===== config.mk =====
export PLATFORM = asap7
export DESIGN_NAME = fofb_coef_write_engine
export DESIGN_NICKNAME = d
export VERILOG_FILES = /design/src/rtl/fofb_coef_pkg.sv /design/src/rtl/fofb_cmd_fifo.sv /design/src/rtl/fofb_coef_write_engine.sv
export SDC_FILE = /design/constraint.sdc
export NUM_CORES = 1
export LEC_CHECK = 0
export BUFFER_PORTS_ARGS = -buffer_cell BUFx2_ASAP7_75t_R
export CORE_AREA = 1 1 19.9 20.1
export CORNER = TC
export CTS_CLUSTER_DIAMETER = 10
export DETAILED_ROUTE_END_ITERATION = 12
export DIE_AREA = 0 0 20.9 21.1
export PLACE_DENSITY = 0.72
export SLEW_MARGIN = 20
export SYNTH_ARGS = -nofsm -noshare
export SYNTH_HDL_FRONTEND = slang
export SYNTH_SLANG_ARGS = --single-unit

===== constraint.sdc =====
# times in ps, capacitances in fF
create_clock -name clk -period 636 [get_ports clk]
set_input_delay 127.2 -clock clk [delete_from_list [all_inputs] [get_ports clk]]
set_output_delay 127.2 -clock clk [all_outputs]
set_load 5 [all_outputs]

===== src/rtl/fofb_coef_pkg.sv =====
// Shared definitions for the FOFB coefficient write engine: GPIO command codes,
// write-destination codes, status bit positions and small elaboration helpers.
package fofb_coef_pkg;

    localparam int CHUNK_W  = 16;
    localparam int TARGET_W = 3;

    typedef enum logic [3:0] {
        CMD_LATCH_ADDRESS   = 4'h1,
        CMD_LATCH_CHUNK     = 4'h2,
        CMD_WRITE_MATRIX    = 4'h3,
        CMD_WRITE_GAIN      = 4'h4,
        CMD_WRITE_FFB_CLIP  = 4'h5,
        CMD_WRITE_PS_OFFSET = 4'h6,
        CMD_WRITE_PS_CLIP   = 4'h7,
        CMD_FIR_RELOAD      = 4'h8,
        CMD_FIR_CONFIG      = 4'h9,
        CMD_CLEAR_STATUS    = 4'hA
    } cmd_e;

    typedef enum logic [TARGET_W-1:0] {
        TGT_MATRIX     = 3'd0,
        TGT_GAIN       = 3'd1,
        TGT_FFB_CLIP   = 3'd2,
        TGT_PS_OFFSET  = 3'd3,
        TGT_PS_CLIP    = 3'd4,
        TGT_FIR_RELOAD = 3'd5,
        TGT_FIR_CONFIG = 3'd6
    } target_e;

    typedef struct packed {
        logic    is_write;
        target_e target;
    } write_decode_t;

    localparam int ST_DROP_LSB = 0;
    localparam int ST_OVERFLOW = 8;
    localparam int ST_ADDR_ERR = 9;
    localparam int ST_EMPTY    = 10;
    localparam int ST_FULL     = 11;
    localparam int ST_OCC_LSB  = 12;
    localparam int ST_AUTOINC  = 16;

    function automatic int clog2_min1(input int n);
        return (n > 1) ? $clog2(n) : 1;
    endfunction

    function automatic write_decode_t decode_write(input cmd_e cmd);
        write_decode_t d;
        d.is_write = 1'b1;
        d.target   = TGT_MATRIX;
        case (cmd)
            CMD_WRITE_MATRIX:    d.target = TGT_MATRIX;
            CMD_WRITE_GAIN:      d.target = TGT_GAIN;
            CMD_WRITE_FFB_CLIP:  d.target = TGT_FFB_CLIP;
            CMD_WRITE_PS_OFFSET: d.target = TGT_PS_OFFSET;
            CMD_WRITE_PS_CLIP:   d.target = TGT_PS_CLIP;
            CMD_FIR_RELOAD:      d.target = TGT_FIR_RELOAD;
            CMD_FIR_CONFIG:      d.target = TGT_FIR_CONFIG;
            default:             d.is_write = 1'b0;
        endcase
        return d;
    endfunction

endpackage


===== src/rtl/fofb_cmd_fifo.sv =====
// First-word-fall-through synchronous FIFO with occupancy count; the head word is
// visible on o_data whenever o_empty is low. DEPTH must be a power of two.
module fofb_cmd_fifo #(
    parameter int WIDTH = 8,
    parameter int DEPTH = 4,
    localparam int AW = $clog2(DEPTH),
    localparam int CW = AW + 1
) (
    input  logic             clk,
    input  logic             rst,
    input  logic             i_push,
    input  logic [WIDTH-1:0] i_data,
    input  logic             i_pop,
    output logic [WIDTH-1:0] o_data,
    output logic             o_empty,
    output logic             o_full,
    output logic [CW-1:0]    o_count
);

    logic [WIDTH-1:0] r_mem [DEPTH];
    logic [AW-1:0]    r_wr_ptr;
    logic [AW-1:0]    r_rd_ptr;
    logic [CW-1:0]    r_count;
    logic             w_pop;
    logic             w_push;

    // A push into a full FIFO is legal only when the head leaves in the same cycle.
    assign w_pop  = i_pop && !o_empty;
    assign w_push = i_push && (!o_full || w_pop);

    // NOTE: storage carries no reset; only pointers and count define validity.
    always_ff @(posedge clk) begin
        if (w_push) begin
            r_mem[r_wr_ptr] <= i_data;
        end
    end

    // NOTE: sequential state uses non-blocking assignments so every flop samples pre-edge values.
    always_ff @(posedge clk or posedge rst) begin
        if (rst) begin
            r_wr_ptr <= '0;
            r_rd_ptr <= '0;
            r_count  <= '0;
        end else begin
            if (w_push) begin
                r_wr_ptr <= r_wr_ptr + AW'(1);
            end
            if (w_pop) begin
                r_rd_ptr <= r_rd_ptr + AW'(1);
            end
            case ({w_push, w_pop})
                2'b10:   r_count <= r_count + CW'(1);
                2'b01:   r_count <= r_count - CW'(1);
                default: r_count <= r_count;
            endcase
        end
    end

    assign o_data  = r_mem[r_rd_ptr];
    assign o_empty = (r_count == '0);
    assign o_full  = (r_count == CW'(DEPTH));
    assign o_count = r_count;

endmodule


===== src/rtl/fofb_coef_write_engine.sv =====
// Decodes strobed GPIO commands into addressed coefficient/config writes and queues
// them on a valid/ready port, with address auto-increment and drop accounting.
module fofb_coef_write_engine
    import fofb_coef_pkg::*;
#(
    parameter int RESULT_COUNT      = 32,
    parameter int PLANE_COUNT       = 2,
    parameter int MATRIX_ADDR_WIDTH = 9,
    parameter int COEFFICIENT_WIDTH = 32,
    parameter int CMD_SHIFT         = 28,
    parameter int FIFO_DEPTH        = 4,
    localparam int ROW_W   = clog2_min1(RESULT_COUNT),
    localparam int PLANE_W = clog2_min1(PLANE_COUNT)
) (
    input  logic                         clk,
    input  logic                         rst,
    input  logic                         csrStrobe,
    input  logic [31:0]                  GPIO_OUT,
    output logic [31:0]                  status,
    output logic                         wr_valid,
    input  logic                         wr_ready,
    output logic [2:0]                   wr_target,
    output logic [ROW_W-1:0]             wr_row,
    output logic [PLANE_W-1:0]           wr_plane,
    output logic [MATRIX_ADDR_WIDTH-1:0] wr_column,
    output logic [COEFFICIENT_WIDTH-1:0] wr_data
);

    localparam int CHUNKS    = COEFFICIENT_WIDTH / CHUNK_W;
    // Plane and row fields are one bit wider than stored so out-of-range values are detectable.
    localparam int PLANE_FW  = PLANE_W + 1;
    localparam int ROW_FW    = ROW_W + 1;
    localparam int PLANE_LSB = MATRIX_ADDR_WIDTH;
    localparam int ROW_LSB   = PLANE_LSB + PLANE_FW;
    localparam int ENTRY_W   = TARGET_W + ROW_W + PLANE_W + MATRIX_ADDR_WIDTH + COEFFICIENT_WIDTH;
    localparam int CNT_W     = $clog2(FIFO_DEPTH) + 1;

    logic [ROW_W-1:0]             r_row;
    logic [PLANE_W-1:0]           r_plane;
    logic [MATRIX_ADDR_WIDTH-1:0] r_column;
    logic                         r_autoinc;
    logic [7:0]                   r_drop_count;
    logic                         r_overflow;
    logic                         r_addr_err;

    cmd_e                         w_cmd;
    write_decode_t                w_dec;
    logic [MATRIX_ADDR_WIDTH-1:0] w_lat_column;
    logic [PLANE_FW-1:0]          w_lat_plane;
    logic [ROW_FW-1:0]            w_lat_row;
    logic                         w_addr_ok;
    logic                         w_pop;
    logic                         w_push_req;
    logic                         w_push_accept;
    logic                         w_push_drop;
    logic                         w_advance;
    logic [COEFFICIENT_WIDTH-1:0] w_data;
    logic [ENTRY_W-1:0]           w_push_entry;
    logic [ENTRY_W-1:0]           w_head;
    logic [2:0]                   w_head_target;
    logic                         w_empty;
    logic                         w_full;
    logic [CNT_W-1:0]             w_count;
    logic                         w_unused_gpio;

    assign w_cmd         = cmd_e'(GPIO_OUT[CMD_SHIFT +: 4]);
    assign w_dec         = decode_write(w_cmd);
    assign w_lat_column  = GPIO_OUT[0 +: MATRIX_ADDR_WIDTH];
    assign w_lat_plane   = GPIO_OUT[PLANE_LSB +: PLANE_FW];
    assign w_lat_row     = GPIO_OUT[ROW_LSB +: ROW_FW];
    assign w_addr_ok     = (w_lat_plane < PLANE_FW'(PLANE_COUNT)) && (w_lat_row < ROW_FW'(RESULT_COUNT));
    assign w_unused_gpio = ^GPIO_OUT;

    assign w_pop         = wr_valid && wr_ready;
    assign w_push_req    = csrStrobe && w_dec.is_write;
    assign w_push_accept = w_push_req && (!w_full || w_pop);
    assign w_push_drop   = w_push_req && w_full && !w_pop;
    assign w_advance     = w_push_accept && (w_dec.target == TGT_MATRIX) && r_autoinc;

    always_ff @(posedge clk or posedge rst) begin
        if (rst) begin
            r_row        <= '0;
            r_plane      <= '0;
            r_column     <= '0;
            r_autoinc    <= 1'b0;
            r_drop_count <= '0;
            r_overflow   <= 1'b0;
            r_addr_err   <= 1'b0;
        end else begin
            if (csrStrobe) begin
                case (w_cmd)
                    CMD_LATCH_ADDRESS: begin
                        if (w_addr_ok) begin
                            r_column  <= w_lat_column;
                            r_plane   <= w_lat_plane[PLANE_W-1:0];
                            r_row     <= w_lat_row[ROW_W-1:0];
                            r_autoinc <= GPIO_OUT[CMD_SHIFT-1];
                        end else begin
                            r_addr_err <= 1'b1;
                        end
                    end
                    CMD_CLEAR_STATUS: begin
                        r_drop_count <= '0;
                        r_overflow   <= 1'b0;
                        r_addr_err   <= 1'b0;
                    end
                    default: ;
                endcase
            end

            // Column, then plane, then row form a carry chain, each wrapping at its own limit.
            if (w_advance) begin
                r_column <= r_column + MATRIX_ADDR_WIDTH'(1);
                if (&r_column) begin
                    if (r_plane == PLANE_W'(PLANE_COUNT - 1)) begin
                        r_plane <= '0;
                        r_row   <= (r_row == ROW_W'(RESULT_COUNT - 1)) ? '0 : r_row + ROW_W'(1);
                    end else begin
                        r_plane <= r_plane + PLANE_W'(1);
                    end
                end
            end

            if (w_push_drop) begin
                r_overflow <= 1'b1;
                if (r_drop_count != 8'hFF) begin
                    r_drop_count <= r_drop_count + 8'd1;
                end
            end
        end
    end

    // The upper chunks persist across pushes so consecutive writes can share them.
    generate
        if (CHUNKS > 1) begin : g_chunk_reg
            localparam int CHUNK_REG_W = (CHUNKS - 1) * CHUNK_W;
            logic [CHUNK_REG_W-1:0] r_chunks;

            always_ff @(posedge clk or posedge rst) begin
                if (rst) begin
                    r_chunks <= '0;
                end else if (csrStrobe && (w_cmd == CMD_LATCH_CHUNK)) begin
                    r_chunks <= (r_chunks << CHUNK_W) | CHUNK_REG_W'(GPIO_OUT[CHUNK_W-1:0]);
                end
            end

            assign w_data = {r_chunks, GPIO_OUT[CHUNK_W-1:0]};
        end else begin : g_no_chunk_reg
            assign w_data = GPIO_OUT[CHUNK_W-1:0];
        end
    endgenerate

    assign w_push_entry = {w_dec.target, r_row, r_plane, r_column, w_data};

    fofb_cmd_fifo #(
        .WIDTH (ENTRY_W),
        .DEPTH (FIFO_DEPTH)
    ) u_cmd_fifo (
        .clk     (clk),
        .rst     (rst),
        .i_push  (w_push_accept),
        .i_data  (w_push_entry),
        .i_pop   (w_pop),
        .o_data  (w_head),
        .o_empty (w_empty),
        .o_full  (w_full),
        .o_count (w_count)
    );

    assign {w_head_target, wr_row, wr_plane, wr_column, wr_data} = w_head;
    assign wr_target = w_head_target;
    assign wr_valid  = !w_empty;

    // NOTE: every bit gets a default first so the combinational block cannot infer a latch.
    always_comb begin
        status                       = '0;
        status[ST_DROP_LSB +: 8]     = r_drop_count;
        status[ST_OVERFLOW]          = r_overflow;
        status[ST_ADDR_ERR]          = r_addr_err;
        status[ST_EMPTY]             = w_empty;
        status[ST_FULL]              = w_full;
        status[ST_OCC_LSB +: 4]      = (int'(w_count) > 15) ? 4'hF : 4'(w_count);
        status[ST_AUTOINC]           = r_autoinc;
    end

endmodule


===== asap7_excerpts/config.mk =====
# Some lines of asap7/config.mk
# A value set with ?= is a default, which the design's own settings replace.
export DONT_USE_CELLS          = *x1p*_ASAP7* *xp*_ASAP7*
export DONT_USE_CELLS          += SDF* ICG*
export IO_PLACER_H             ?= M4
export IO_PLACER_V             ?= M5
export PLACE_DENSITY ?= 0.60
export MIN_ROUTING_LAYER       ?= M2
export MIN_CLK_ROUTING_LAYER   ?= M4
export MAX_ROUTING_LAYER       ?= M7

===== asap7_excerpts/tech.lef =====
# Some lines of asap7/lef/asap7_tech_1x_201209.lef
LAYER M2
  TYPE ROUTING ;
  DIRECTION HORIZONTAL ;
  WIDTH 0.018 ;
  PITCH 0.045 0.036 ;
END M2
LAYER M3
  TYPE ROUTING ;
  DIRECTION VERTICAL ;
  PITCH 0.036 ;
  WIDTH 0.018 ;
END M3
LAYER M4
  TYPE ROUTING ;
  DIRECTION HORIZONTAL ;
  PITCH 0.048 ;
  WIDTH 0.024 ;
END M4
LAYER M5
  TYPE ROUTING ;
  DIRECTION VERTICAL ;
  PITCH 0.048 ;
  WIDTH 0.024 ;
END M5
LAYER M6
  TYPE ROUTING ;
  DIRECTION HORIZONTAL ;
  PITCH 0.064 ;
  WIDTH 0.032 ;
END M6
LAYER M7
  TYPE ROUTING ;
  DIRECTION VERTICAL ;
  PITCH 0.064 ;
  WIDTH 0.032 ;
  TYPE ROUTING ;
  DIRECTION VERTICAL ;
END M7
# Some lines of asap7/lef/asap7sc7p5t_28_R_1x_220121a.lef
SITE asap7sc7p5t
  CLASS CORE ;
  SIZE 0.054 BY 0.270 ;
END asap7sc7p5t

===== asap7_excerpts/setRC.tcl =====
# Some lines of asap7/setRC.tcl
# Resistance in kohm and capacitance in fF, per um of wire. Final timing uses extracted values instead.
set_layer_rc -layer M2 -resistance 4.62311E-02 -capacitance 1.84542E-01
set_layer_rc -layer M3 -resistance 3.63251E-02 -capacitance 1.53955E-01
set_layer_rc -layer M4 -resistance 2.03083E-02 -capacitance 1.89434E-01
set_layer_rc -layer M5 -resistance 1.93005E-02 -capacitance 1.71593E-01
set_layer_rc -layer M6 -resistance 1.18619E-02 -capacitance 1.76146E-01
set_layer_rc -layer M7 -resistance 1.25311E-02 -capacitance 1.47030E-01
set_wire_rc -signal -resistance 3.23151E-02 -capacitance 1.73323E-01
set_wire_rc -clock -resistance 5.13971E-02 -capacitance 1.44549E-01

===== asap7_excerpts/cells.lib =====
/* Excerpt of the cell library that the flow read, with its values unchanged. Cells: for some kinds
   of gate, the type with the most instances after synthesis (run 1). It also covers part of the
   worst setup path after layout (run 1). Some of that path's arcs have their delay table, with only
   the index points near the path's slews and loads. Where several tables fit an arc's edges, the
   slowest sets its delay; tables that set no delay on this path are left out. Further tables are
   examples, with their first few index points only. All files have the units and conditions of the
   first. Everything else is left out. */
/* asap7/lib/NLDM/asap7sc7p5t_AO_RVT_TT_nldm_211120.lib.gz */
library (asap7sc7p5t_AO_RVT_TT_nldm_211120) {
  delay_model : table_lookup;
  capacitive_load_unit (1,ff);
  leakage_power_unit : "1pW";
  time_unit : "1ps";
  voltage_unit : "1V";
  nom_temperature : 25;
  nom_voltage : 0.7;
  operating_conditions (PVT_0P7V_25C) {
    process : 1;
    temperature : 25;
    voltage : 0.7;
  }
  lu_table_template (delay_template_7x7_x1) {
    variable_1 : input_net_transition;
    variable_2 : total_output_net_capacitance;
  }
  cell (AO21x1_ASAP7_75t_R) {
    area : 0.08748;
    pin (Y) {
      direction : output;
      function : "(A1 * A2) + (B)";
      max_capacitance : 46.08;
      timing () {
        related_pin : "A2";
        timing_sense : positive_unate;
        timing_type : combinational;
        cell_fall (delay_template_7x7_x1) {
          index_1 ("5, 10, 20");
          index_2 ("0.72, 1.44");
          values ( \
            "18.8993, 21.9158", \
            "20.3209, 23.341", \
            "23.3386, 26.3504" \
          );
        }
      }
      timing () {
        related_pin : "B";
        timing_sense : positive_unate;
        timing_type : combinational;
        when : "(!A1 * A2)";
        cell_fall (delay_template_7x7_x1) {
          index_1 ("20, 40");
          index_2 ("0.72, 1.44, 2.88");
          values ( \
            "24.6174, 27.6486, 32.9208", \
            "28.9417, 32.0751, 37.433" \
          );
        }
      }
    }
    pin (A1) {
      direction : input;
      capacitance : 0.556025;
      rise_capacitance : 0.556025;
      fall_capacitance : 0.547479;
    }
    pin (A2) {
      direction : input;
      capacitance : 0.57002;
      rise_capacitance : 0.57002;
      fall_capacitance : 0.56961;
    }
    pin (B) {
      direction : input;
      capacitance : 0.570737;
      rise_capacitance : 0.56451;
      fall_capacitance : 0.570737;
    }
  }
}
/* asap7/lib/NLDM/asap7sc7p5t_INVBUF_RVT_TT_nldm_220122.lib.gz */
library (asap7sc7p5t_INVBUF_RVT_TT_nldm_211120) {
  lu_table_template (delay_template_7x7_x1) {
    variable_1 : input_net_transition;
    variable_2 : total_output_net_capacitance;
  }
  cell (BUFx2_ASAP7_75t_R) {
    area : 0.0729;
    pin (Y) {
      direction : output;
      function : "A";
      max_capacitance : 92.16;
      timing () {
        related_pin : "A";
        timing_sense : positive_unate;
        timing_type : combinational;
        cell_fall (delay_template_7x7_x1) {
          index_1 ("10, 20, 40");
          index_2 ("2.88, 5.76");
          values ( \
            "23.2247, 28.4881", \
            "26.8191, 32.0155", \
            "33.4216, 38.7057" \
          );
        }
      }
    }
    pin (A) {
      direction : input;
      capacitance : 0.534279;
      rise_capacitance : 0.534279;
      fall_capacitance : 0.53423;
    }
  }
  cell (BUFx3_ASAP7_75t_R) {
    area : 0.08748;
    pin (Y) {
      direction : output;
      function : "A";
      max_capacitance : 92.16;
      timing () {
        related_pin : "A";
        timing_sense : positive_unate;
        timing_type : combinational;
        cell_rise (delay_template_7x7_x1) {
          index_1 ("80, 160");
          index_2 ("23.04, 46.08, 92.16");
          values ( \
            "62.842, 93.3083, 154.336", \
            "72.6131, 103.187, 164.469" \
          );
        }
      }
    }
    pin (A) {
      direction : input;
      capacitance : 0.62959;
      rise_capacitance : 0.62959;
      fall_capacitance : 0.629566;
    }
  }
  cell (INVx1_ASAP7_75t_R) {
    area : 0.04374;
    leakage_power () {
      value : 51.1588;
    }
    pin (Y) {
      direction : output;
      function : "!A";
      max_capacitance : 46.08;
    }
    pin (A) {
      direction : input;
      capacitance : 0.619928;
      rise_capacitance : 0.619928;
      fall_capacitance : 0.619647;
    }
  }
}
/* asap7/lib/NLDM/asap7sc7p5t_OA_RVT_TT_nldm_211120.lib.gz */
library (asap7sc7p5t_OA_RVT_TT_nldm_211120) {
  cell (OA21x2_ASAP7_75t_R) {
    area : 0.10206;
    leakage_power () {
      value : 177.822;
    }
    pin (Y) {
      direction : output;
      function : "(A1 * B) + (A2 * B)";
      max_capacitance : 92.16;
    }
    pin (A1) {
      direction : input;
      capacitance : 0.554684;
      rise_capacitance : 0.547145;
      fall_capacitance : 0.554684;
    }
    pin (A2) {
      direction : input;
      capacitance : 0.584891;
      rise_capacitance : 0.583924;
      fall_capacitance : 0.584891;
    }
    pin (B) {
      direction : input;
      capacitance : 0.572654;
      rise_capacitance : 0.572654;
      fall_capacitance : 0.565111;
    }
  }
}
/* asap7/lib/NLDM/asap7sc7p5t_SEQ_RVT_TT_nldm_220123.lib */
library (asap7sc7p5t_SEQ_RVT_TT_nldm_220123) {
  lu_table_template (delay_template_7x7) {
    variable_1 : input_net_transition;
    variable_2 : total_output_net_capacitance;
  }
  power_lut_template (passive_power_template_7x1) {
    variable_1 : input_transition_time;
  }
  cell (DFFASRHQNx1_ASAP7_75t_R) {
    area : 0.37908;
    pin (QN) {
      direction : output;
      function : "IQN";
      max_capacitance : 46.08;
      timing () {
        related_pin : "CLK";
        timing_sense : non_unate;
        timing_type : rising_edge;
        cell_rise (delay_template_7x7) {
          index_1 ("10, 20");
          index_2 ("5.76, 11.52");
          values ( \
            "80.8384, 105.117", \
            "84.197, 108.496" \
          );
        }
      }
    }
    pin (CLK) {
      direction : input;
      capacitance : 0.462899;
      rise_capacitance : 0.462899;
      fall_capacitance : 0.461096;
    }
    pin (D) {
      direction : input;
      capacitance : 0.561679;
      rise_capacitance : 0.561679;
      fall_capacitance : 0.558755;
    }
    pin (RESETN) {
      direction : input;
      capacitance : 0.73979;
      rise_capacitance : 0.73979;
      fall_capacitance : 0.737324;
    }
    pin (SETN) {
      direction : input;
      capacitance : 1.07945;
      rise_capacitance : 1.07724;
      fall_capacitance : 1.07945;
    }
    ff (IQN,IQNN) {
      clear : "!SETN";
      clocked_on : "CLK";
      next_state : "!D";
      preset : "!RESETN";
    }
  }
  cell (DFFHQNx1_ASAP7_75t_R) {
    area : 0.2916;
    leakage_power () {
      value : 229.737;
    }
    pin (QN) {
      direction : output;
      function : "IQN";
      max_capacitance : 46.08;
    }
    pin (CLK) {
      direction : input;
      capacitance : 0.474736;
      rise_capacitance : 0.474467;
      fall_capacitance : 0.474736;
      internal_power () {
        when : "(!D * !QN)";
        fall_power (passive_power_template_7x1) {
          index_1 ("5, 10");
          values ( \
            "0.573837, 0.570405" \
          );
        }
      }
    }
    pin (D) {
      direction : input;
      capacitance : 0.558822;
      rise_capacitance : 0.558822;
      fall_capacitance : 0.555706;
    }
    ff (IQN,IQNN) {
      clocked_on : "CLK";
      next_state : "!D";
    }
  }
}
/* asap7/lib/NLDM/asap7sc7p5t_SIMPLE_RVT_TT_nldm_211120.lib.gz */
library (asap7sc7p5t_SIMPLE_RVT_TT_nldm_211120) {
  lu_table_template (delay_template_7x7_x1) {
    variable_1 : input_net_transition;
    variable_2 : total_output_net_capacitance;
  }
  cell (NAND2x1_ASAP7_75t_R) {
    area : 0.08748;
    leakage_power () {
      value : 91.2355;
    }
    pin (Y) {
      direction : output;
      function : "(!A) + (!B)";
      max_capacitance : 46.08;
    }
    pin (A) {
      direction : input;
      capacitance : 0.990183;
      rise_capacitance : 0.990183;
      fall_capacitance : 0.953971;
    }
    pin (B) {
      direction : input;
      capacitance : 0.990331;
      rise_capacitance : 0.988843;
      fall_capacitance : 0.990331;
    }
  }
  cell (NOR2x1_ASAP7_75t_R) {
    area : 0.08748;
    pin (Y) {
      direction : output;
      function : "(!A * !B)";
      max_capacitance : 46.08;
      timing () {
        related_pin : "A";
        timing_sense : negative_unate;
        timing_type : combinational;
        cell_fall (delay_template_7x7_x1) {
          index_1 ("160, 320");
          index_2 ("0.72, 1.44");
          values ( \
            "33.0952, 39.8485", \
            "45.3213, 54.3711" \
          );
        }
      }
    }
    pin (A) {
      direction : input;
      capacitance : 1.00136;
      rise_capacitance : 0.963743;
      fall_capacitance : 1.00136;
    }
    pin (B) {
      direction : input;
      capacitance : 1.01718;
      rise_capacitance : 1.01718;
      fall_capacitance : 1.01471;
    }
  }
}

Word-level counts from Yosys, hierarchy flattened
Memory sizes are Yosys's and may differ from the RTL's.
Cells that the tools add are included.
{"block": "totals", "ff_bits": 49, "ram_bits": 200, "input_bits": 36, "word_cells": 100, "memories": 1}
{"block": "op_classes", "n_addsub": 8, "magnitude_cmp": 2, "eq_ne": 16, "muxes": 31, "reduce_logical": 31}
{"name": "u_cmd_fifo.r_mem", "depth": 4, "word_bits": 50, "rd": 1, "rd_clocked_by_memory_dff": 0, "wr": 1, "line": "fofb_cmd_fifo.sv:20", "rtl": "logic [WIDTH-1:0] r_mem [DEPTH];"}
{"cell": "9-bit two-way mux", "n": 4}
{"cell": "5-bit two-way mux", "n": 7}
{"cell": "8-bit two-way mux", "n": 4}
{"cell": "3-bit case mux with 6 select lines", "n": 1}
{"cell": "4-bit by 3-bit == test with 1-bit output, second input constant", "n": 4}
{"cell": "2-bit nonzero test", "n": 7}
{"cell": "1-bit two-way mux", "n": 13}
{"cell": "4-bit == test, second input constant", "n": 3}
{"cell": "1-bit logical AND", "n": 11}
{"cell": "9-bit by 1-bit adder with 9-bit output, second input constant", "n": 1}
{"cell": "3-bit AND reduction", "n": 3}
{"cell": "9-bit AND reduction", "n": 1}
{"cell": "8-bit by 1-bit adder with 8-bit output, second input constant", "n": 1}
{"cell": "4-bit by 2-bit == test with 1-bit output, second input constant", "n": 2}
{"cell": "8-bit != test, second input constant", "n": 1}
{"cell": "7-bit OR reduction", "n": 1}
{"cell": "3-bit zero test", "n": 2}
{"cell": "6-bit < comparator, second input constant", "n": 1}
{"cell": "3-bit case mux with 2 select lines", "n": 1}
{"cell": "5-bit by 1-bit adder with 5-bit output, second input constant", "n": 1}
{"cell": "5-bit == test, second input constant", "n": 1}
{"cell": "2-bit by 1-bit adder with 2-bit output, second input constant", "n": 2}
{"cell": "4-bit by 1-bit == test with 1-bit output, second input constant", "n": 1}
{"cell": "3-bit by 1-bit adder with 3-bit output, second input constant", "n": 1}
{"cell": "11 further kinds", "n": 14}

Longest topological paths before layout
Gate-level depths: netlist (run 1).
{"block": "logic_depth", "depth_word": 9, "ltp_mapped": 9, "depth_no_buf": 6}

Cells and area by module
A second synthesis (run 1) with hierarchy kept.
{"block": "unflattened", "hier_cells": 1367, "area_unflattened_um2": 174.610}
{"module": "fofb_cmd_fifo", "n_inst": 1, "cells_per_inst": 1089, "area_each_um2": 137.635, "seq_area_each_um2": 60.974}
{"module": "fofb_coef_write_engine", "n_inst": 1, "cells_per_inst": 278, "area_each_um2": 36.975, "seq_area_each_um2": 15.921}

Worst setup path before layout (run 1)
OpenSTA, ideal clock, no wires.
{"block": "synth_path", "path_type": "input port to flip-flop", "start": "input port GPIO_OUT[31]", "end": "memory u_cmd_fifo.r_mem[0][0] in the netlist's numbering", "setup_ps": 20.0, "t_arrival_ps": 353.6, "required_time_ps": 616.0, "path_slack_ps": 262.4, "cell_stages": 8, "path_buffers": 3, "path_cell_list": "BUFx3 INVx1 OR4x1 BUFx2 AOI211x1 BUFx2 AND2x2 AO21x1"}
{"block": "synth_between", "elab_chain_cells": 8}
{"element": "from (decl)", "line": "fofb_coef_write_engine.sv:18", "rtl": "input logic [31:0] GPIO_OUT,"}
{"element": "4-bit == test, or another cell as far along", "line": "fofb_coef_pkg.sv:52", "rtl": "case (cmd)"}
{"element": "7-bit OR reduction (no source line) (*)"}
{"element": "1-bit two-way mux (*)", "line": "fofb_coef_pkg.sv:52"}
{"element": "1-bit logical AND (*)", "line": "fofb_coef_write_engine.sv:75", "rtl": "assign w_push_req = csrStrobe && w_dec.is_write;"}
{"element": "1-bit logical AND (*)", "line": "fofb_coef_write_engine.sv:76", "rtl": "assign w_push_accept = w_push_req && (!w_full || w_pop);"}
{"element": "1-bit logical AND (*)", "line": "fofb_cmd_fifo.sv:29", "rtl": "assign w_push = i_push && (!o_full || w_pop);"}
{"element": "1-bit two-way mux (*)", "line": "fofb_cmd_fifo.sv:33", "rtl": "if (w_push) begin"}
{"element": "1-bit two-way mux (not written as such) (*)", "line": "fofb_cmd_fifo.sv:34", "rtl": "r_mem[r_wr_ptr] <= i_data;"}
{"element": "to (decl)", "line": "fofb_cmd_fifo.sv:20"}
Mark *: on every way between the ends. The rest lies on a longest branch, timed or not.

Worst setup path in the final report (run 1)
{"block": "layout_path", "start": "register u_cmd_fifo.r_rd_ptr[0]", "end": "output port wr_data[10]"}
{"block": "layout_between", "elab_chain_cells": 1}
{"element": "from (decl)", "line": "fofb_cmd_fifo.sv:22", "rtl": "logic [AW-1:0] r_rd_ptr;"}
{"element": "from (signal assigned)", "line": "fofb_cmd_fifo.sv:49", "rtl": "r_rd_ptr <= r_rd_ptr + AW'(1);"}
{"element": "memory read 4 x 50 bit"}
{"element": "to (decl)", "line": "fofb_coef_write_engine.sv:26", "rtl": "output logic [COEFFICIENT_WIDTH-1:0] wr_data"}
No other way between the ends.

Cells and area after synthesis (run 1), for the excerpt's cell types
{"lib_cell": "DFFHQNx1", "n": 200, "total_area_um2": 58.320}
{"lib_cell": "NAND2x1", "n": 198, "total_area_um2": 17.321}
{"lib_cell": "OA21x2", "n": 168, "total_area_um2": 17.146}
{"lib_cell": "INVx1", "n": 137, "total_area_um2": 5.992}
{"lib_cell": "AO21x1", "n": 131, "total_area_um2": 11.460}
{"lib_cell": "BUFx2", "n": 110, "total_area_um2": 8.019}
{"lib_cell": "NOR2x1", "n": 64, "total_area_um2": 5.599}
{"lib_cell": "DFFASRHQNx1", "n": 49, "total_area_um2": 18.575}
{"lib_cell": "BUFx3", "n": 6, "total_area_um2": 0.525}
{"lib_cell": "other types (26)", "n": 307, "total_area_um2": 33.170}
{"lib_cell": "total", "n": 1370, "total_area_um2": 176.126}

Cell delays on the worst setup path of the routed design (run 1)
With extracted wires. A load is pins plus wire; the timer also models wire resistance, so a delay can differ from the table's value at that load.
{"block": "layout_path_start", "path_type": "flip-flop to output port", "launch_clock_arrival_ps": 101.9}
{"lib_cell": "DFFASRHQNx1", "arc": "CLK->QN", "edge_in_out": "rise->rise", "wire_delay_in_ps": 0.0, "input_transition_ps": 15.8, "fanout": 10, "load_fF": 10.27, "arc_delay_ps": 101.3}
{"lib_cell": "BUFx3", "arc": "A->Y", "edge_in_out": "rise->rise", "wire_delay_in_ps": 1.3, "input_transition_ps": 105.5, "fanout": 56, "load_fF": 50.89, "arc_delay_ps": 89.9}
{"lib_cell": "NOR2x1", "arc": "A->Y", "edge_in_out": "rise->fall", "wire_delay_in_ps": 26.6, "input_transition_ps": 187.2, "fanout": 1, "load_fF": 0.66, "arc_delay_ps": 34.6}
{"lib_cell": "AO21x1", "arc": "B->Y", "edge_in_out": "fall->fall", "wire_delay_in_ps": 0.1, "input_transition_ps": 36.6, "fanout": 1, "load_fF": 0.60, "arc_delay_ps": 27.7}
{"lib_cell": "AO21x1", "arc": "A2->Y", "edge_in_out": "fall->fall", "wire_delay_in_ps": 0.0, "input_transition_ps": 12.8, "fanout": 1, "load_fF": 0.94, "arc_delay_ps": 22.1}
{"lib_cell": "BUFx2", "arc": "A->Y", "edge_in_out": "fall->fall", "wire_delay_in_ps": 0.1, "input_transition_ps": 14.1, "fanout": 1, "load_fF": 5.54, "arc_delay_ps": 29.0}
{"block": "layout_path_end", "t_arrival_ps": 435.4, "required_time_ps": 508.8, "path_slack_ps": 73.4}

==> summary.txt, run 1 <==
Global route
  – Largest net degree at the start of global routing: 67
  – Total GRT Usage: 9.25%
  – First-pass GRT wire length: 5.40 mm
  – GRT overflow: 0
  – Vias in the first global route: 10.6k

Pwr
  – Clock power frac: 14.7%
  – Part of the power in registers: 39.4%
  – Peak VDD IR: 3.82 mV
  – Internal: 1.56 mW
  – Leakage: 156 nW
  – PD cells: 12,900 nW/µm²
  – Sw Pwr: 0.897 mW
  – Switching Share: 36.6%
  – Pwr Total: 2.45 mW
  – Gate power share: 45.9%

Synthesis
  – Ys Warns: 1
  – Largest family of logic cells by synthesized area: compound AO/OA/AOI/OAI gates
  – Synth top area share: 33.1%
  – Adder-Cell Fraction of Synth Area: 0%
  – Compound-gate portion of the synthesized area: 25.5%
  – Xor/xnor share of the synthesized area: 0.820%
  – Distinct cells, synth: 35
  – Cells after synthesis: 1,370
  – Commonest cells post-synth: DFFHQNx1 (200), NAND2x1 (198), OA21x2 (168)
  – Mean Syn Cell Area: 0.129 µm²
  – Async set or reset register ratio after synthesis: 19.7%
  – Area contributors post-synth: DFFHQNx1 (33%), DFFASRHQNx1 (11%), NAND2x1 (9.8%)
  – Yosys top cell by area: DFFHQNx1
  – FF+latch count, synth: 249
  – Simple-gate area share of the yosys netlist: 21.5%
  – Most frequent cell after synthesis: DFFHQNx1
  – Primary FF master, synth: DFFHQNx1
  – Post-synthesis instance area: 176 µm²
  – Sequential share of the synthesized area: 43.7%

Route
  – M3 routed wirelength: 1.65 mm
  – Routed length on M2: 1.37 mm
  – First drt pass iteration count: 3
  – Initial drt markers: 281
  – Highest metal used: M5
  – Post-DRT Antenna Nets: 0
  – DR DRC count: 0
  – DR WL M4: 340 µm
  – Vias: 11.7k
  – Drt wl/cell: 2.12 µm
  – Vias per std cell: 7.25
  – Final Routed Wirelength: 3.43 mm

Finish
  – Number of diodes: 0
  – Area occupied by multi-input gates: 84.3 µm²
  – Share of layout cells above drive strength 1: 35.2%
  – Utilization after layout: 53.4%
  – Layout Area Growth over Synthesis: 8.07%
  – Nets@finish: 1,493
  – Fin cells: 1,620
  – Fillers: 1,889
  – Flip-flop and latch area: 76.9 µm²

Clock tree
  – Clock Latency Late Sink: 103 ps
  – CTS Buffer Depth: 3
  – CTS Buf Count: 29
  – CTS Sinks: 249
  – CTS resizes: 0
  – CTS tree: done
  – Buffer count from post-CTS setup fixing: 0
  – H-tree Lvls: 1
  – CTS Hold Buffers Added: 0
  – Root Buffer: BUFx4
  – CTS clk-pin slew, worst paths: 16 ps

Worst setup path
  – Kind of critical path: reg -> out
  – Worst setup EP type: output pin
  – Cell mode on critical path: AO21x1
  – Crit path DAT: 435 ps
  – Worst path required time: 509 ps
  – Slowest Stage Delay on Critical Path: 101 ps
  – Crit path max-delay cell type: DFFASRHQNx1
  – CP Cell Sequence: BUFx3 > NOR2x1 > AO21x1 > AO21x1 > BUFx2
  – Worst-path fanout max: 56
  – CP startpoint kind: flip-flop

Floorplanning
  – Starting density of the core: 49.4%
  – Core area: 356 µm²
  – Die X: 20.9 µm
  – Core Rows: 70
  – Top-Level Pins: 119
  – Die footprint: 441 µm²
  – Die height: 21.1 µm

Run
  – Max Cap Viol: 0

Timing
  – Worst Skew: 6.89 ps
  – Relative slew margins: 28.2%
  – Setup TNS: 0 ps
  – RSZ-0062 raised after global routing: false
  – Hold Fails Final Rpt: 0
  – Fmax: 1780 MHz
  – Min Clock Period, post-route: 563 ps
  – Period utilisation layout: 88.5%
  – Slew @ Worst Pin: 230 ps
  – Slew Limit Fails: 0
  – Setup Viol. Count Final: 0

Status
  – Status: completed

Place
  – Placed instance count: 1,564
  – GPL Wtd Cong: 0.546
  – Dpl hpwl: 2.20 mm
  – PortBufs: 92

Min path
  – Hold Crit Class: in -> async
cell usage in the layout (no fill, tap or decap), drive strengths merged, types with 28 or more instances in the layout:
cell and n:
DFFHQN 200, NAND2 198, OA21 168, BUF 162, INV 140, AO21 132
AND2 81, NOR2 64, OA211 60, DFFASRHQN 49, TIEHI 49, AOI21 45
OR2 28
registers in the layout, summed over array words and instances, names as in the netlist:
name	cells
r_drop_count	8
u_cmd_fifo.r_wr_ptr	2
r_addr_err	1
u_cmd_fifo.r_mem	200
g_chunk_reg.r_chunks	16
r_plane	1
r_autoinc	1
u_cmd_fifo.o_count	3
r_overflow	1
u_cmd_fifo.r_rd_ptr	2
r_column	9
r_row	5
logic make-up (layout without fill, tap and decap cells):
family,Yosys count,in the layout
AND/OR/NAND/NOR,426,426
buffers and inverters,255,302
flip-flops,249,249
XOR/XNOR,9,9
AO/OA/AOI/OAI,429,429
other,2,65
layer usage:
layer  vias up  GRT usage, %
M1        4589             -
M2        6453          23.0
M3         600          18.5
M4          95          2.22
M5           0          1.42
M6           0             0
M7           -             0
worst max-delay path: cells and delay by family, from the launching register on:
family / cells / cell delay [ps]
buffers and inverters: 2 / 119
DFF: 1 / 101
AOI/OAI and AO/OA: 2 / 50
and+or+nand+nor: 1 / 35
final timing paths:
| kind | from | cells after the start | slack [ps] | to |
|---|---|---|---|---|
| max | u_cmd_fifo.r_rd_ptr[0] | 5 | 73 | wr_data[10] |
| min | rst | 2 | 38 | g_chunk_reg.r_chunks[10] |
| max reg2reg | u_cmd_fifo.o_count[0] | 6 | 250 | u_cmd_fifo.r_mem[2][11] |
| min reg2reg | u_cmd_fifo.r_mem[2][46] | 1 | 53 | u_cmd_fifo.r_mem[2][46] |
| max in group asynchronous | rst | 3 | 526 | u_cmd_fifo.r_rd_ptr[0] |
| min in group clk | u_cmd_fifo.r_mem[2][46] | 1 | 53 | u_cmd_fifo.r_mem[2][46] |
power groups by stage:
stage	combinational [mW]	sequential (mW)	clock, mW
6_report	1.13	0.966	0.360
3_5_place_dp	1.13	0.983	0
3_3_place_gp	1.12	0.981	0
2_1_floorplan	0.981	0.956	0
4_1_cts	1.13	0.967	0.363
5_1_grt	1.18	0.978	0.379
cell type report:
cell class / count / share of cell area [%]
tie cells: 65 / 1.49
flip-flops and latches: 249 / 40.4
well taps: 140 / 2.14
repair buffers: 111 / 4.75
inverters: 137 / 3.16
clock inverters: 3 / 0.123
clock buffers: 51 / 3.64
multi-input cells: 864 / 44.3
per-stage QoR:
| stage | worst slack (ps) | cell area, µm² | hold WS (ps) |
|---|---|---|---|
| after floorplan | 262 | 179 | 52.1 |
| after global placement | 169 | 183 | 53.2 |
| after detailed placement | 161 | 183 | 53.7 |
| after CTS | 82.4 | 190 | 52.1 |
| after global routing | 61.8 | 190 | 30.2 |
| final | 73.4 | 190 | 38.0 |
(Power assumes the default switching activity.)
==> run 2, diff against run 1 <==
- RECOVER_POWER: unset -> 100
==> run 2 against run 1 <==
Against the previous run:
- register-to-register slack got worse by 43 ps
- maximum frequency down 2.1%
- the flow now finishes with violations (max-slew violations)
- first-iteration DRC count fell by 4.6%
- via count fell by 0.42%
- power hardly changed
- final cell count did not move
==> summary.txt, run 2 (same netlist as run 1, synthesis figures left out) <==
Global route
  – Vias in the first global route: 10.6k (unchanged)
  – Largest net degree at the start of global routing: 67 (unchanged)
  – First-pass GRT wire length: 5.40 mm (unchanged)
  – Total GRT Usage: 9.25% (unchanged)
  – GRT overflow: 0 (unchanged)

Timing
  – RSZ-0062 raised after global routing: false (unchanged)
  – Relative slew margins: -1.01% (was 28.2%)
  – Setup Viol. Count Final: 0 (unchanged)
  – Hold Fails Final Rpt: 0 (unchanged)
  – Setup TNS: 0 ps (unchanged)
  – Period utilisation layout: 90.4% (was 88.5%)
  – Slew Limit Fails: 62 (was 0)
  – Min Clock Period, post-route: 575 ps (was 563 ps)
  – Fmax: 1740 MHz (was 1780 MHz)
  – Slew @ Worst Pin: 323 ps (was 230 ps)
  – Worst Skew: 7.21 ps (was 6.89 ps)

Finish
  – Cell area after layout: 189 µm² (was 190 µm²)
  – Layout Area Growth over Synthesis: 7.55% (was 8.07%)
  – Commonest non-fill, non-tap cells in the layout: DFFHQNx1 (200), NAND2x1 (198), OA21x2 (168), INVx1 (138), AO21x1 (131) (was DFFHQNx1 (200), NAND2x1 (198), OA21x2 (168), INVx1 (137), AO21x1 (131))
  – Flip-flop and latch area: 76.9 µm² (unchanged)
  – Most flops, register: u_cmd_fifo.r_mem (unchanged)
  – Number of diodes: 0 (unchanged)
  – Area occupied by multi-input gates: 84.3 µm² (unchanged)
  – Number of flip-flops in the largest register: 200 (unchanged)
  – Nets@finish: 1,493 (unchanged)
  – Share of layout cells above drive strength 1: 35.1% (was 35.2%)
  – Commonest non-fill, non-tap cell in the layout: DFFHQNx1 (unchanged)
  – Fillers: 1,902 (was 1,889)
  – Biggest regs: u_cmd_fifo.r_mem: 200 flops, g_chunk_reg.r_chunks: 16 flops, r_column: 9 flops (unchanged)

Worst setup path
  – Reg2reg start: u_cmd_fifo.o_count[0] (unchanged)
  – Worst setup EP type: output pin (unchanged)
  – Crit path DAT: 448 ps (was 435 ps)
  – Worst path required time: 509 ps (about the same)
  – CP startpoint kind: flip-flop (unchanged)
  – Reg2Reg Capture Point: u_cmd_fifo.r_mem[0][9] (was u_cmd_fifo.r_mem[2][11])
  – CP Cell Sequence: BUFx3 > NOR2x1 > AO21x1 > AO21x1 > BUFx2 (unchanged)
  – Slowest Stage Delay on Critical Path: 98 ps (was 101 ps)
  – Worst-path fanout max: 64 (was 56)
  – Crit path max-delay cell type: DFFASRHQNx1 (unchanged)
  – R2R Setup Slk: 207 ps (was 250 ps)
  – Cell mode on critical path: AO21x1 (unchanged)
  – R2r worst-path depth: 6 (unchanged)
  – Kind of critical path: reg -> out (unchanged)

Floorplanning
  – Core Rows: 70 (unchanged)
  – Starting density of the core: 49.4% (unchanged)
  – Die X: 20.9 µm (unchanged)
  – Top-Level Pins: 119 (unchanged)
  – Die footprint: 441 µm² (unchanged)
  – Core area: 356 µm² (unchanged)
  – Die height: 21.1 µm (unchanged)

Place
  – PortBufs: 92 (unchanged)
  – Dpl hpwl: 2.20 mm (unchanged)
  – GPL Wtd Cong: 0.546 (unchanged)
  – Placed Area: 183 µm² (unchanged)

Route
  – Drt wl/cell: 2.11 µm (was 2.12 µm)
  – Initial drt markers: 268 (was 281)
  – Vias per std cell: 7.21 (was 7.25)
  – Post-DRT Antenna Nets: 0 (unchanged)
  – Final Routed Wirelength: 3.42 mm (was 3.43 mm)
  – Vias: 11.7k (about the same)
  – DR DRC count: 0 (unchanged)
  – First drt pass iteration count: 3 (unchanged)

Clock tree
  – CTS Buffer Depth: 3 (unchanged)
  – Buffer count from post-CTS setup fixing: 0 (unchanged)
  – CTS Hold Buffers Added: 0 (unchanged)
  – CTS tree: done (unchanged)
  – Clock Latency Late Sink: 103 ps (about the same)
  – CTS resizes: 0 (unchanged)
  – H-tree Lvls: 1 (unchanged)
  – CTS clk-pin slew, worst paths: 16 ps (about the same)
  – Root Buffer: BUFx4 (unchanged)
  – CTS Buf Count: 29 (unchanged)
  – CTS Sinks: 249 (unchanged)

Min path
  – Hold Crit Class: in -> async (unchanged)

Status
  – Failing checks: max-slew violations
  – Status: finished with violations (was completed)

Pwr
  – Leakage: 154 nW (was 156 nW)
  – Peak VDD IR: 3.79 mV (was 3.82 mV)
  – PD cells: 12,900 nW/µm² (about the same)

Run
  – Max Cap Viol: 0 (unchanged)
run 2: cell type report:
type | instances | area share [%]
repair buffers | 111 | 4.29
clock buffers | 51 | 3.66
tie cells | 65 | 1.50
inverters | 137 | 3.16
well taps | 140 | 2.16
multi-input cells | 864 | 44.5
clock inverters | 3 | 0.123
flip-flops and latches | 249 | 40.6
run 2: worst max path at each step:
stage	start	to	slack (ps)	cells after the start
floorplan	GPIO_OUT[31]	u_cmd_fifo.r_mem[0][0]	262	8
global placement	csrStrobe	u_cmd_fifo.r_mem[2][11]	169	6
detailed placement	csrStrobe	u_cmd_fifo.r_mem[2][11]	161	6
CTS	u_cmd_fifo.r_rd_ptr[0]	wr_data[16]	82	5
global route	u_cmd_fifo.r_rd_ptr[0]	wr_column[3]	55	5
finish	u_cmd_fifo.r_rd_ptr[0]	wr_data[22]	61	5
run 2: metrics by stage:
| step | setup slack (ps) | std cells | util (%) | hold WS, ps | power [mW] |
|---|---|---|---|---|---|
| finish | 61.2 | 1620 | 53.2 | 49.9 | 2.45 |
| global route | 54.8 | 1620 | 53.2 | 43.3 | 2.54 |
| CTS | 82.4 | 1618 | 53.3 | 52.1 | 2.46 |
| detailed placement | 161 | 1564 | 51.3 | 53.7 | 2.11 |
| global placement | 169 | 1564 | 51.3 | 53.2 | 2.10 |
| floorplan | 262 | 1433 | - | 52.1 | 1.94 |
run 2: metal layers:
metal	up-vias	track usage [%]	wire length [µm]
M7	-	0	0
M6	0	0	0
M5	0	1.42	64
M4	95	2.22	342
M3	609	18.5	1650
M2	6395	23.0	1370
M1	4589	-	-
run 2: power by group:
group	internal, mW	switching (mW)	leakage, nW
clock	0.196	0.165	9.06
combinational	0.537	0.587	90.9
sequential	0.821	0.144	53.8
total	1.55	0.896	154
run 2: worst max-delay path: cells and delay by family, from the launching register on:
| kind | cells | cell delay (ps) |
|---|---|---|
| AND/OR/NAND/NOR | 1 | 38 |
| flip-flops | 1 | 98 |
| buffers and inverters | 2 | 114 |
| AO/OA/AOI/OAI | 2 | 50 |
